`config.mk`:
```
export PLATFORM = ihp-sg13g2
export DESIGN_NAME = serial_subtractor_flat
export DESIGN_NICKNAME = d
export VERILOG_FILES = /design/src/rtl/serial_sub_pkg.sv /design/src/rtl/serial_subtractor_if.sv /design/src/rtl/fs_cell.sv /design/src/rtl/serial_subtractor.sv /design/src/flat_wrapper.sv
export SDC_FILE = /design/constraint.sdc
export NUM_CORES = 1
export LEC_CHECK = 0
export BUFFER_PORTS_ARGS = -buffer_cell sg13g2_buf_4
export CORE_UTILIZATION = 30
export DETAILED_ROUTE_END_ITERATION = 10
export HOLD_SLACK_MARGIN = 0.06
export PLACE_DENSITY_LB_ADDON = 0.25
export SLEW_MARGIN = 20
export SYNTH_ARGS = -nofsm -noshare
export SYNTH_HDL_FRONTEND = slang
export SYNTH_SLANG_ARGS = --single-unit
```
`constraint.sdc`:
```
create_clock -name clk -period 0.8 [get_ports clk]
set_input_delay 0.04 -clock clk [delete_from_list [all_inputs] [get_ports clk]]
set_output_delay 0.04 -clock clk [all_outputs]
set_load 0.02 [all_outputs]
```
`src/rtl/serial_sub_pkg.sv`:
```
// Shared definitions for the bit-serial subtractor: FSM encoding, legal
// SUB_TYPE values, and the counter-width helper.
package serial_sub_pkg;

  localparam logic [1:0] ST_IDLE  = 2'd0;
  localparam logic [1:0] ST_SHIFT = 2'd1;
  localparam logic [1:0] ST_DONE  = 2'd2;

  localparam int unsigned SUB_HALF = 0;
  localparam int unsigned SUB_FULL = 1;

  typedef enum logic [1:0] {
    IDLE  = ST_IDLE,
    SHIFT = ST_SHIFT,
    DONE  = ST_DONE
  } state_e;

  // Bit counter width: clog2(width), never less than one bit.
  function automatic int unsigned cnt_width(input int unsigned w);
    return (w > 1) ? $clog2(w) : 1;
  endfunction

endpackage

```
`src/rtl/serial_subtractor_if.sv`:
```
// Operand/result handshake bundle for serial_subtractor.
//   in_valid/in_ready + a, b, bin : operand side
//   out_valid/out_ready + diff, bout : result side
// master = producer/consumer around the block, slave = the subtractor.
interface serial_subtractor_if #(
  parameter int unsigned WIDTH = 8
);
  logic             in_valid;
  logic             in_ready;
  logic [WIDTH-1:0] a;
  logic [WIDTH-1:0] b;
  logic             bin;
  logic             out_valid;
  logic             out_ready;
  logic [WIDTH-1:0] diff;
  logic             bout;

  modport master (
    output in_valid, a, b, bin, out_ready,
    input  in_ready, out_valid, diff, bout
  );

  modport slave (
    input  in_valid, a, b, bin, out_ready,
    output in_ready, out_valid, diff, bout
  );
endinterface

```
`src/rtl/fs_cell.sv`:
```
// Combinational one-bit full subtractor: a - b - bi.
//   a_i, b_i, bi_i : operand bits and borrow-in
//   d_c_o          : difference bit
//   bo_c_o         : borrow-out
module fs_cell (
  input  logic a_i,
  input  logic b_i,
  input  logic bi_i,
  output logic d_c_o,
  output logic bo_c_o
);

  assign d_c_o  = a_i ^ b_i ^ bi_i;
  assign bo_c_o = (~a_i & b_i) | (~(a_i ^ b_i) & bi_i);

endmodule

```
`src/rtl/serial_subtractor.sv`:
```
// Bit-serial unsigned subtractor, LSB first, one bit per clock:
// diff = (a - b - bin) mod 2^WIDTH, bout = (a < b + bin).
//   clk, rst_n : clock, asynchronous active-low reset
//   bus        : serial_subtractor_if slave (operand and result handshakes)
// SUB_TYPE: SUB_HALF starts with zero borrow, SUB_FULL starts with bin.
module serial_subtractor
  import serial_sub_pkg::*;
#(
  parameter int unsigned WIDTH    = 8,
  parameter int unsigned SUB_TYPE = 1
) (
  input  logic          clk,
  input  logic          rst_n,
  serial_subtractor_if.slave bus
);

  localparam int unsigned CNT_W = cnt_width(WIDTH);

  state_e           state_q, state_d;
  logic [WIDTH-1:0] a_sh_q, a_sh_d;
  logic [WIDTH-1:0] b_sh_q, b_sh_d;
  logic [WIDTH-1:0] d_sh_q, d_sh_d;
  logic [WIDTH-1:0] diff_q, diff_d;
  logic             borrow_q, borrow_d;
  logic             bout_q, bout_d;
  logic [CNT_W-1:0] cnt_q, cnt_d;
  logic             bin_sel;
  logic             cell_d;
  logic             cell_bo;

  if (WIDTH < 1 || WIDTH > 32) begin : g_bad_width
    $error("serial_subtractor: WIDTH %0d outside 1..32", WIDTH);
  end

  // Initial borrow source chosen at elaboration; an unknown SUB_TYPE builds nothing.
  case (SUB_TYPE)
    SUB_FULL: begin : g_full
      assign bin_sel = bus.bin;
    end
    SUB_HALF: begin : g_half
      logic unused_bin;
      assign unused_bin = bus.bin;
      assign bin_sel    = 1'b0;
    end
    default: begin : g_bad_type
      $error("serial_subtractor: illegal SUB_TYPE %0d", SUB_TYPE);
    end
  endcase

  fs_cell u_cell (
    .a_i    (a_sh_q[0]),
    .b_i    (b_sh_q[0]),
    .bi_i   (borrow_q),
    .d_c_o  (cell_d),
    .bo_c_o (cell_bo)
  );

  // Next-state and datapath control.
  always_comb begin
    state_d  = state_q;
    a_sh_d   = a_sh_q;
    b_sh_d   = b_sh_q;
    d_sh_d   = d_sh_q;
    diff_d   = diff_q;
    borrow_d = borrow_q;
    bout_d   = bout_q;
    cnt_d    = cnt_q;

    case (state_q)
      IDLE: begin
        if (bus.in_valid) begin
          a_sh_d   = bus.a;
          b_sh_d   = bus.b;
          borrow_d = bin_sel;
          cnt_d    = '0;
          state_d  = SHIFT;
        end
      end
      SHIFT: begin
        // New difference bit enters at the MSB; written as a widened shift so WIDTH=1 works.
        d_sh_d   = WIDTH'({cell_d, d_sh_q} >> 1);
        a_sh_d   = a_sh_q >> 1;
        b_sh_d   = b_sh_q >> 1;
        borrow_d = cell_bo;
        cnt_d    = cnt_q + CNT_W'(1);
        if (cnt_q == CNT_W'(WIDTH - 1)) begin
          diff_d  = d_sh_d;
          bout_d  = cell_bo;
          state_d = DONE;
        end
      end
      DONE: begin
        if (bus.out_ready) begin
          state_d = IDLE;
        end
      end
      default: begin
        state_d = IDLE;
      end
    endcase
  end

  // State and datapath registers.
  always_ff @(posedge clk or negedge rst_n) begin
    if (!rst_n) begin
      state_q  <= IDLE;
      a_sh_q   <= '0;
      b_sh_q   <= '0;
      d_sh_q   <= '0;
      diff_q   <= '0;
      borrow_q <= 1'b0;
      bout_q   <= 1'b0;
      cnt_q    <= '0;
    end else begin
      state_q  <= state_d;
      a_sh_q   <= a_sh_d;
      b_sh_q   <= b_sh_d;
      d_sh_q   <= d_sh_d;
      diff_q   <= diff_d;
      borrow_q <= borrow_d;
      bout_q   <= bout_d;
      cnt_q    <= cnt_d;
    end
  end

  // in_ready is masked by rst_n so it drops the instant reset asserts.
  assign bus.in_ready  = (state_q == IDLE) & rst_n;
  assign bus.out_valid = (state_q == DONE);
  assign bus.diff      = diff_q;
  assign bus.bout      = bout_q;

endmodule
```
`src/flat_wrapper.sv`:
```
// flat-port wrapper written by rule: the top's interface ports become plain ports
module serial_subtractor_flat import serial_sub_pkg::*;
#(
  parameter int unsigned WIDTH    = 8,
  parameter int unsigned SUB_TYPE = 1
)
  (clk, rst_n, bus_in_valid, bus_a, bus_b, bus_bin, bus_out_ready, bus_in_ready, bus_out_valid, bus_diff, bus_bout);
  serial_subtractor_if #(.WIDTH(WIDTH)) bus_i ();
  input  logic clk;
  input  logic rst_n;
  input wire logic [$bits(bus_i.in_valid)-1:0] bus_in_valid;
  input wire logic [$bits(bus_i.a)-1:0] bus_a;
  input wire logic [$bits(bus_i.b)-1:0] bus_b;
  input wire logic [$bits(bus_i.bin)-1:0] bus_bin;
  input wire logic [$bits(bus_i.out_ready)-1:0] bus_out_ready;
  output wire logic [$bits(bus_i.in_ready)-1:0] bus_in_ready;
  output wire logic [$bits(bus_i.out_valid)-1:0] bus_out_valid;
  output wire logic [$bits(bus_i.diff)-1:0] bus_diff;
  output wire logic [$bits(bus_i.bout)-1:0] bus_bout;
  assign bus_i.in_valid = bus_in_valid;
  assign bus_i.a = bus_a;
  assign bus_i.b = bus_b;
  assign bus_i.bin = bus_bin;
  assign bus_i.out_ready = bus_out_ready;
  assign bus_in_ready = bus_i.in_ready;
  assign bus_out_valid = bus_i.out_valid;
  assign bus_diff = bus_i.diff;
  assign bus_bout = bus_i.bout;
  serial_subtractor #(.WIDTH(WIDTH), .SUB_TYPE(SUB_TYPE)) u_core (.clk(clk), .rst_n(rst_n), .bus(bus_i));
endmodule
```
==> results.md, run 1 <==
- Status: complete, but fails checks
- Failing checks: negative setup slack
- Post-route DRC: 0
- Hpwl dp: 4.24 mm
- Tightest Hold Check Type: in2reg
- Critical path arrival: 990 ps
- DIE WIDTH: 139 µm
- CTS H-Tree Depth: 3
- Full die area: 0.0194 mm²
- Clock Sinks: 38
- Initial antenna violation count: 0
- Count of cell types in the netlist: 24
- Number of global-route vias before repair: 1317
- Via/cell ratio: 5.69
- Core area: 0.0106 mm²
- Xor/xnor share of the synthesized area: 0.887%
- FMAX: 1.13 GHz
- Mux contribution to synthesized area: 25.6%
- Nets: 231
- Design area: 0.00422 mm²
- Synthesized area: 0.00327 mm²
- ANT nets after route: 0
- Initial Utilization: 30.8%
- Placer congestion estimate: 0.484
- First-pass iteration count of the detailed router: 6
- Reg area: 0.00186 mm²
- Final slew viol count: 0
- Final cell count without fillers: 210
- Tcrit/Tclk final: 111%
- Maximum VDD drop: 8.85 mV
- Global-route wire length before repair: 8.78 mm
- Hold Vio Cnt, Final: 0
- ANT cells: 0
- Least-Margin Pin Slew: 232 ps
- Syn_nets: 153
- Maxcap violations: 0
- CTS tree: done
- Critical path endpoint category: flip-flop
- Multi-input logic area: 0.00122 mm²
- Detailed Route Iter0 Violations: 60
- Sequential share of the synthesized area: 56.9%
- # IOs: 32
- Placed insts: 185
- Critical path required time: 910 ps
- DR vias: 1194
- Largest family of logic cells by synthesized area: multiplexers
- Pin count of the biggest net entering global routing: 9
- Routed Wire Length: 5.53 mm
- Clock Pin Slew Worst Setup and Hold Paths: 40 ps
- CTS Buffer Depth: 2
- WL/cell: 26.3 µm
- Most frequent cells in the layout: mux2_1 (45), buf_4 (40), dfrbpq_1 (38)
- Row count: 27
- Worst Setup Slack, final: -84.3 ps
- # setup viols final: 35
- Fill cells: 648
- Yosys warns: 1
- RSZ-0062 raised after global routing: yes
- Tap cells: 0
- Pwr dens: 1860 mW/mm²
- Area growth syn-to-layout: 29.0%
- Worst setup SP type: flip-flop
- Placement Cell Area: 0.00378 mm²
- Crit Path Category: reg2reg
- Setup TNS: -2090 ps
- Max-fanout violation count: 0
- PortBufs: 31
- Simple-gate share of the synthesized area: 6.10%
- WHS: 112 ps
- Root buffer cell: buf_4
- Total power: 7.86 mW
- Leakage: 433 nW
- Later-pin clock latency in the skew report: 220 ps
- Post-Synthesis Cells: 132
- Worst slew margin: 90.7%
- Share of cells above drive strength 1: 30.5%
- Synth Register Bits: 38
- Worst Clk Skew: 7.25 ps
- Cts bufs inserted: 9
- All-Layer GR Usage: 4.20%
- Minimum clock period: 884 ps
- Die Span Y: 139 µm
- CP max FO: 6
- Congestion Overflow GR: 0
- Most common cell after layout, fill and taps aside: mux2_1
- Compound-Gate Fraction of Synth Area: 3.77%
- Avg Cell Area, Syn: 24.8 µm²
[metrics by stage]
stage | util, % | worst slack, ps
after global routing | 39.7 | -142
after CTS | 38.6 | -94.0
after floorplan | - | -27.8
after global placement | 35.6 | -63.5
final | 39.7 | -84.3
after detailed placement | 35.6 | -86.7
[path summary, 6_finish.rpt]
kind / startpoint / endpoint / slack (ps) / cells after the start
worst max-delay path: u_core.state_q[1]$_DFFE_PN0P_ / u_core.a_sh_q[5]$_DFFE_PN0P_ / -80 / 4
worst min-delay path: bus_a[6] / u_core.a_sh_q[6]$_DFFE_PN0P_ / 110 / 3
worst max register to register: u_core.state_q[1]$_DFFE_PN0P_ / u_core.a_sh_q[5]$_DFFE_PN0P_ / -80 / 4
worst min register to register: u_core.b_sh_q[3]$_DFFE_PN0P_ / u_core.b_sh_q[3]$_DFFE_PN0P_ / 320 / 1
max in group asynchronous: rst_n / u_core.b_sh_q[5]$_DFFE_PN0P_ / 360 / 2
min in group asynchronous: rst_n / u_core.cnt_q[2]$_DFFE_PN0P_ / 170 / 2
[power by group]
| group | internal, mW | switching [mW] |
|---|---|---|
| Combinational | 1.84 | 1.04 |
| Sequential | 3.82 | 0.330 |
| Clock | 0.419 | 0.415 |
[critical path: stages, from the launching register on]
cell	delay, ps
dfrbpq_1	190
nand2b_2	120
buf_1	150
mux2_1	190
mux2_1	120
[area by class of cell]
| cell class | instances | area share, % |
|---|---|---|
| flip-flops and latches | 38 | 44.1 |
| multi-input cells | 81 | 28.9 |
| repair buffers | 74 | 22.8 |
| clock buffers | 9 | 3.10 |
| inverters | 6 | 0.817 |
| clock inverters | 2 | 0.258 |
[registers in the layout, indices dropped and copies added, names as in the netlist]
signal	flops
u_core.a_sh_q	8
u_core.b_sh_q	8
u_core.bus.diff	8
u_core.d_sh_q	7
u_core.cnt_q	3
u_core.state_q	2
u_core.borrow_q	1
u_core.bus.bout	1
[repair_timing]
action | CTS | global route
hold endpoints to repair | 5 | 1
setup endpoints to repair | 38 | 38
resized for setup | 15 | 11
hold buffers | 4 | 1
gates cloned | 0 | 0
pin swaps | 5 | 7
setup buffers | 5 | 7
[kinds of logic after synthesis]
| group | Yosys count |
|---|---|
| buffers and inverters | 13 |
| AND/OR/NAND/NOR | 21 |
| AO/OA/AOI/OAI | 12 |
| XOR/XNOR | 2 |
| multiplexers | 46 |
| flip-flops | 38 |
[metal layers]
metal   GRT usage [%]  part of all wire [%]  vias up  wire (µm)
Metal1              -                     -      652          -
Metal3           6.24                    40       14       2200
Metal4              0                   1.2        0         65
Metal5              0                     0        -          0
Metal2           11.2                    59      528       3270
[Yosys cell counts (all sizes together)]
master | count | area (µm²)
o21ai | 6 | 54.4
dfrbpq | 38 | 1860
inv | 6 | 34.5
buf | 7 | 187
and3 | 1 | 12.7
nor2b | 3 | 27.2
xnor2 | 2 | 29.0
or2 | 2 | 18.1
nand4 | 1 | 10.9
a22oi | 1 | 10.8
nor2 | 4 | 29.0
a21oi | 2 | 18.1
mux2 | 46 | 836
nor3 | 1 | 16.3
nor4 | 1 | 10.9
a221oi | 1 | 14.5
a21o | 2 | 25.4
nand2b | 3 | 32.7
nand2 | 2 | 14.5
and2 | 3 | 27.2
Note: power is estimated with default switching activity, not from simulation.
==> run 2: changes to the inputs <==
--- a/config.mk
+++ b/config.mk
@@ -9,8 +9,9 @@
 export CORE_UTILIZATION = 30
 export DETAILED_ROUTE_END_ITERATION = 10
 export HOLD_SLACK_MARGIN = 0.06
-export PLACE_DENSITY_LB_ADDON = 0.25
+export PLACE_DENSITY_LB_ADDON = 0.12
 export SLEW_MARGIN = 20
 export SYNTH_ARGS = -nofsm -noshare
 export SYNTH_HDL_FRONTEND = slang
+export SYNTH_HIERARCHICAL = 1
 export SYNTH_SLANG_ARGS = --single-unit
==> results.md, run 2 <==
- Synth top area cells: dfrbpq_1 (59%), mux2_1 (27%), buf_8 (3.0%) (was dfrbpq_1 (57%), mux2_1 (25%), buf_8 (4.3%))
- Most numerous cell in the Yosys netlist: mux2_1 (unchanged)
- Worst slack, placed: -109 ps (was -86.7 ps)
- Routed Metal4 length: 8 µm (was 65 µm)
- Detailed Route Iter0 Violations: 45 (was 60)
- Tightest Hold Check Type: in2reg (unchanged)
- Worst slew margin: 90.9% (was 90.7%)
- Placed insts: 176 (was 185)
- PortBufs: 31 (unchanged)
- WL/cell: 26.0 µm (was 26.3 µm)
- Tcrit/Tclk final: 110% (was 111%)
- GR Util Metal4: 0% (unchanged)
- Maxcap violations: 0 (unchanged)
- Via/cell ratio: 5.69 (about the same)
- Total power: 7.85 mW (was 7.86 mW)
- Later-pin clock latency in the skew report: 230 ps (was 220 ps)
- Failing checks: negative setup slack (unchanged)
- Critical path endpoint category: flip-flop (unchanged)
- Hold Vio Cnt, Final: 0 (unchanged)
- Leakage: 398 nW (was 433 nW)
- Critical path required time: 910 ps (about the same)
- CTS Buffer Depth: 2 (unchanged)
- Worst setup SP type: flip-flop (unchanged)
- Pwr dens: 1880 mW/mm² (was 1860 mW/mm²)
- Worst Clk Skew: 8.33 ps (was 7.25 ps)
- Crit Path Category: reg2reg (unchanged)
- ANT cells: 0 (unchanged)
- WHS: 102 ps (was 112 ps)
- Maximum VDD drop: 11.3 mV (was 8.85 mV)
- RSZ-0062 raised after global routing: yes (unchanged)
- Hpwl dp: 3.84 mm (was 4.24 mm)
- Core area: 0.0100 mm² (was 0.0106 mm²)
- Congestion Overflow GR: 0 (unchanged)
- Most frequent cells in the layout: mux2_1 (47), buf_4 (40), dfrbpq_1 (36) (was mux2_1 (45), buf_4 (40), dfrbpq_1 (38))
- GR peak layer: Metal2 (unchanged)
- Metal3 WL: 2.39 mm (was 2.20 mm)
- Yosys warns: 5 (was 1)
- Most common cell after layout, fill and taps aside: mux2_1 (unchanged)
- Clock Sinks: 38 (unchanged)
- Synthesized area: 0.00315 mm² (was 0.00327 mm²)
- Wl on Metal2: 2.90 mm (was 3.27 mm)
- Status: complete, but fails checks (unchanged)
- Number of global-route vias before repair: 1309 (was 1317)
- First-pass iteration count of the detailed router: 4 (was 6)
- Synth Flop Type: dfrbpq_1 (unchanged)
- Max-fanout violation count: 0 (unchanged)
- Area growth syn-to-layout: 32.7% (was 29.0%)
- Metal3 GRT Util: 6.54% (was 6.24%)
- Placer congestion estimate: 0.469 (was 0.484)
- Minimum clock period: 882 ps (was 884 ps)
- Routed Wire Length: 5.30 mm (was 5.53 mm)
- DIE WIDTH: 138 µm (was 139 µm)
- Synth Register Bits: 38 (unchanged)
- Initial Utilization: 31.4% (was 30.8%)
- # setup viols final: 30 (was 35)
- Synth top area share: 59.0% (was 56.9%)
- CTS tree: done (unchanged)
- Global-route wire length before repair: 8.44 mm (was 8.78 mm)
- Full die area: 0.0189 mm² (was 0.0194 mm²)
- CP max stage delay: 200 ps (was 190 ps)
- Clock Pin Slew Worst Setup and Hold Paths: 50 ps (was 40 ps)
- # IOs: 32 (unchanged)
- Final cell count without fillers: 204 (was 210)
- Layout Utilization: 41.6% (was 39.7%)
- Row count: 26 (was 27)
- GR Util Metal2: 10.4% (was 11.2%)
- CTS H-Tree Depth: 3 (unchanged)
- Cts bufs inserted: 9 (unchanged)
- Final slew viol count: 0 (unchanged)
- Initial antenna violation count: 0 (unchanged)
- Post-Synthesis Cells: 126 (was 132)
- Least-Margin Pin Slew: 229 ps (was 232 ps)
- Critical path arrival: 1000 ps (was 990 ps)
- CP max FO: 4 (was 6)
- All-Layer GR Usage: 4.12% (was 4.20%)
- Area leader, netlist: dfrbpq_1 (unchanged)
- Count of cell types in the netlist: 17 (was 24)
- Tap cells: 0 (unchanged)
- CP cell instances: nor2b_2, nand4_1, buf_2, buf_2, mux2_1 (was nand2b_2, buf_1, mux2_1, mux2_1)
- Post-route DRC: 0 (unchanged)
- Die Span Y: 138 µm (was 139 µm)
- Root buffer cell: buf_4 (unchanged)
- Nets: 220 (was 231)
- DR vias: 1161 (was 1194)
- Share of cells above drive strength 1: 32.4% (was 30.5%)
- Top cells by count, synth: mux2_1 (47), dfrbpq_1 (38), o21ai_1 (7) (was mux2_1 (45), dfrbpq_1 (38), buf_8 (6), o21ai_1 (6), inv_1 (5))
- ANT nets after route: 0 (unchanged)
- CP dominant cell by count: buf_2 (was mux2_1)
- Avg Cell Area, Syn: 25.0 µm² (was 24.8 µm²)
- Critical path's slowest cell: dfrbpq_2 (was dfrbpq_1)
- Pin count of the biggest net entering global routing: 9 (unchanged)
- FMAX: 1.13 GHz (about the same)
- Worst Setup Slack, final: -81.7 ps (was -84.3 ps)
- Syn_nets: 147 (was 153)
- Sequential share of the synthesized area: 59.0% (was 56.9%)
[run 2: critical path, delay by kind of cell (launching register included)]
kind	cells	cell delay [ps]
buf+inv	2	190
flops	1	200
simple gates	2	240
mux	1	130
[run 2: routing by layer]
layer	share of wire (%)	up-vias
Metal5	0	-
Metal4	0.15	0
Metal3	45	6
Metal2	55	529
Metal1	-	626
[run 2: power by group]
| group | switching [mW] | internal (mW) |
|---|---|---|
| Sequential | 0.329 | 3.78 |
| Combinational | 0.960 | 1.83 |
| Clock | 0.469 | 0.490 |
[run 2: worst paths after layout]
path / from / endpoint / slack, ps / cells after the start
hold reg to reg: u_core/a_sh_q[7]$_DFFE_PN0P_ / u_core/a_sh_q[7]$_DFFE_PN0P_ / 310 / 2
setup / recovery: u_core/state_q[0]$_DFFE_PN0P_ / u_core/bus.diff[0]$_DFFE_PN0P_ / -80 / 5
setup reg to reg: u_core/state_q[0]$_DFFE_PN0P_ / u_core/bus.diff[0]$_DFFE_PN0P_ / -80 / 5
hold / removal: bus_b[5] / u_core/b_sh_q[5]$_DFFE_PN0P_ / 100 / 3
max in group asynchronous: rst_n / u_core/cnt_q[0]$_DFFE_PN0P_ / 320 / 2
min in group asynchronous: rst_n / u_core/a_sh_q[3]$_DFFE_PN0P_ / 140 / 2
[run 2: final cells by class]
type,count,area (µm²)
Inverter,4,21.8
Sequential cell,38,1870
Multi-Input combinational cell,77,1160
Fill cell,619,5860
Clock inverter,2,10.9
Clock buffer,14,167
Timing Repair Buffer,69,962
[run 2: kinds of logic after synthesis]
kind of cell | count (synthesis) | synth area share, %
compound gates | 11 | 3.33
xor+xnor | 2 | 0.921
buf+inv | 11 | 5.06
flops | 38 | 59.0
mux | 47 | 27.0
simple gates | 17 | 4.60
[run 2: per-stage QoR]
step           area, µm²  TNS, ps
2_1_floorplan       3210     -878
3_3_place_gp        3710    -1690
3_5_place_dp        3710    -2300
4_1_cts             4060    -2070
5_1_grt             4180    -2960
6_report            4180    -1450
[run 2: repair_timing]
action,4_1_cts,5_1_grt
hold buffers,4,0
pin swaps,4,3
resized for setup,10,18
setup endpoints to repair,35,36
setup buffers,8,2
endpoints found under the hold margin,6,0
==> run 3: changes to the inputs <==
--- a/config.mk
+++ b/config.mk
@@ -9,7 +9,7 @@
 export CORE_UTILIZATION = 30
 export DETAILED_ROUTE_END_ITERATION = 10
 export HOLD_SLACK_MARGIN = 0.06
-export PLACE_DENSITY_LB_ADDON = 0.12
+export REMOVE_ABC_BUFFERS = 1
 export SLEW_MARGIN = 20
 export SYNTH_ARGS = -nofsm -noshare
 export SYNTH_HDL_FRONTEND = slang
==> results.md, run 3 (synthesis gave the netlist of run 2 again) <==
- WL/cell: 25.6 µm (was 26.0 µm)
- Most common cell after layout, fill and taps aside: mux2_1 (unchanged)
- Placer congestion estimate: 0.490 (was 0.469)
- Setup TNS: -1600 ps (was -1450 ps)
- All-Layer GR Usage: 3.80% (was 4.12%)
- Clock Pin Slew Worst Setup and Hold Paths: 40 ps (was 50 ps)
- Post-route DRC: 0 (unchanged)
- Via/cell ratio: 5.52 (was 5.69)
- DR vias: 1098 (was 1161)
- # IOs: 32 (unchanged)
- Pwr dens: 1870 mW/mm² (was 1880 mW/mm²)
- Detailed Route Iter0 Violations: 42 (was 45)
- Hpwl dp: 3.74 mm (was 3.84 mm)
- Later-pin clock latency in the skew report: 220 ps (was 230 ps)
- # setup viols final: 30 (unchanged)
- Critical path required time: 900 ps (was 910 ps)
- Tcrit/Tclk final: 111% (was 110%)
- RSZ-0062 raised after global routing: yes (unchanged)
- First-pass iteration count of the detailed router: 4 (unchanged)
- CTS tree: done (unchanged)
- CP max stage delay: 200 ps (about the same)
- Pin count of the biggest net entering global routing: 9 (unchanged)
- Share of cells above drive strength 1: 32.7% (was 32.4%)
- CTS Buffer Depth: 2 (unchanged)
- Full die area: 0.0189 mm² (unchanged)
- Least-Margin Pin Slew: 170 ps (was 229 ps)
- Maxcap violations: 0 (unchanged)
- Placement Cell Area: 0.00380 mm² (was 0.00371 mm²)
- Maximum VDD drop: 19.4 mV (was 11.3 mV)
- Failing checks: negative setup slack (unchanged)
- Worst Setup Slack, final: -85.9 ps (was -81.7 ps)
- ANT nets after route: 0 (unchanged)
- CTS H-Tree Depth: 3 (unchanged)
- Total power: 7.88 mW (was 7.85 mW)
- Global-route wire length before repair: 8.01 mm (was 8.44 mm)
- Layout Utilization: 41.9% (was 41.6%)
- Cts bufs inserted: 9 (unchanged)
- Max-fanout violation count: 0 (unchanged)
- Leakage: 400 nW (was 398 nW)
- Routed Wire Length: 5.09 mm (was 5.30 mm)
- Critical path's slowest cell: dfrbpq_2 (unchanged)
- Worst Clk Skew: 4.87 ps (was 8.33 ps)
- Number of global-route vias before repair: 1253 (was 1309)
- Initial antenna violation count: 0 (unchanged)
- CP cell instances: buf_2, o21ai_1, buf_8, buf_16, mux2_1 (was nor2b_2, nand4_1, buf_2, buf_2, mux2_1)
- Most frequent cells in the layout: mux2_1 (47), buf_4 (41), dfrbpq_1 (36) (was mux2_1 (47), buf_4 (40), dfrbpq_1 (36))
- Final slew viol count: 0 (unchanged)
- Worst setup SP type: flip-flop (unchanged)
- Area growth syn-to-layout: 33.4% (was 32.7%)
- Critical path endpoint category: flip-flop (unchanged)
- Design area: 0.00421 mm² (was 0.00418 mm²)
- DIE WIDTH: 138 µm (unchanged)
- CP max FO: 7 (was 4)
- Worst slew margin: 93.2% (was 90.9%)
- Critical path arrival: 990 ps (was 1000 ps)
- Root buffer cell: buf_4 (unchanged)
- Crit Path Category: reg2reg (unchanged)
- Row count: 26 (unchanged)
- Congestion Overflow GR: 0 (unchanged)
- Fill cells: 597 (was 619)
- Die Span Y: 138 µm (unchanged)
- Status: complete, but fails checks (unchanged)
- Minimum clock period: 886 ps (was 882 ps)
- Tightest Hold Check Type: in2reg (unchanged)
- Clock Sinks: 38 (unchanged)
- FMAX: 1.13 GHz (about the same)
- ANT cells: 0 (unchanged)
- Initial Utilization: 31.4% (unchanged)
- Hold Vio Cnt, Final: 0 (unchanged)
- Tap cells: 0 (unchanged)
- Nets: 220 (unchanged)
- PortBufs: 31 (unchanged)
- Core area: 0.0100 mm² (unchanged)
-- run 3: power by group --
part / switching (mW) / internal (mW)
sequential: 0.327 / 3.78
clock: 0.421 / 0.419
combinational: 0.977 / 1.96
-- run 3: final timing paths --
check	from	end	cells past startpoint	slack (ps)
setup / recovery	u_core/state_q[0]$_DFFE_PN0P_	u_core/a_sh_q[0]$_DFFE_PN0P_	5	-90
hold reg to reg	u_core/b_sh_q[7]$_DFFE_PN0P_	u_core/b_sh_q[7]$_DFFE_PN0P_	2	310
min in group asynchronous	rst_n	u_core/a_sh_q[2]$_DFFE_PN0P_	2	130
max in group asynchronous	rst_n	u_core/d_sh_q[1]$_DFFE_PN0P_	2	540
hold / removal	bus_a[5]	u_core/a_sh_q[5]$_DFFE_PN0P_	3	110
setup reg to reg	u_core/state_q[0]$_DFFE_PN0P_	u_core/a_sh_q[0]$_DFFE_PN0P_	5	-90
-- run 3: worst max-delay path: cells and delay by family (launching register included) --
family	cells	cell delay (ps)
mux	1	150
buf+inv	3	290
flops	1	200
compound gates	1	130
-- run 3: per-layer routing --
layer / GRT usage [%] / up-vias / wire length, µm
Metal1: - / 623 / -
Metal2: 9.09 / 471 / 2760
Metal3: 6.41 / 4 / 2330
Metal4: 0 / 0 / 7
Metal5: 0 / - / 0
-- run 3: what timing repair did --
action,in CTS,in global routing
hold buffers,3,0
pin swaps,3,2
gates resized for setup,10,12
hold endpoints to repair,3,0
endpoints found under the setup margin,36,37
setup buffers,5,1
-- run 3: cell type report --
type                            count  area [µm²]  area share, %
Clock inverter                      2        10.9          0.259
Inverter                            4        21.8          0.517
Clock buffer                        9         131           3.10
Timing Repair Buffer               69        1020           24.3
Sequential cell                    38        1870           44.3
Multi-Input combinational cell     77        1160           27.5
-- run 3: metrics by stage --
| step | cells | setup WS [ps] | hold slack (ps) |
|---|---|---|---|
| final | 199 | -85.9 | 108 |
| after global placement | 180 | -89.1 | 247 |
| after CTS | 198 | -89.0 | 103 |
| after global routing | 199 | -128 | 88.9 |
| after floorplan | 119 | -533 | 137 |
| after detailed placement | 180 | -167 | 244 |
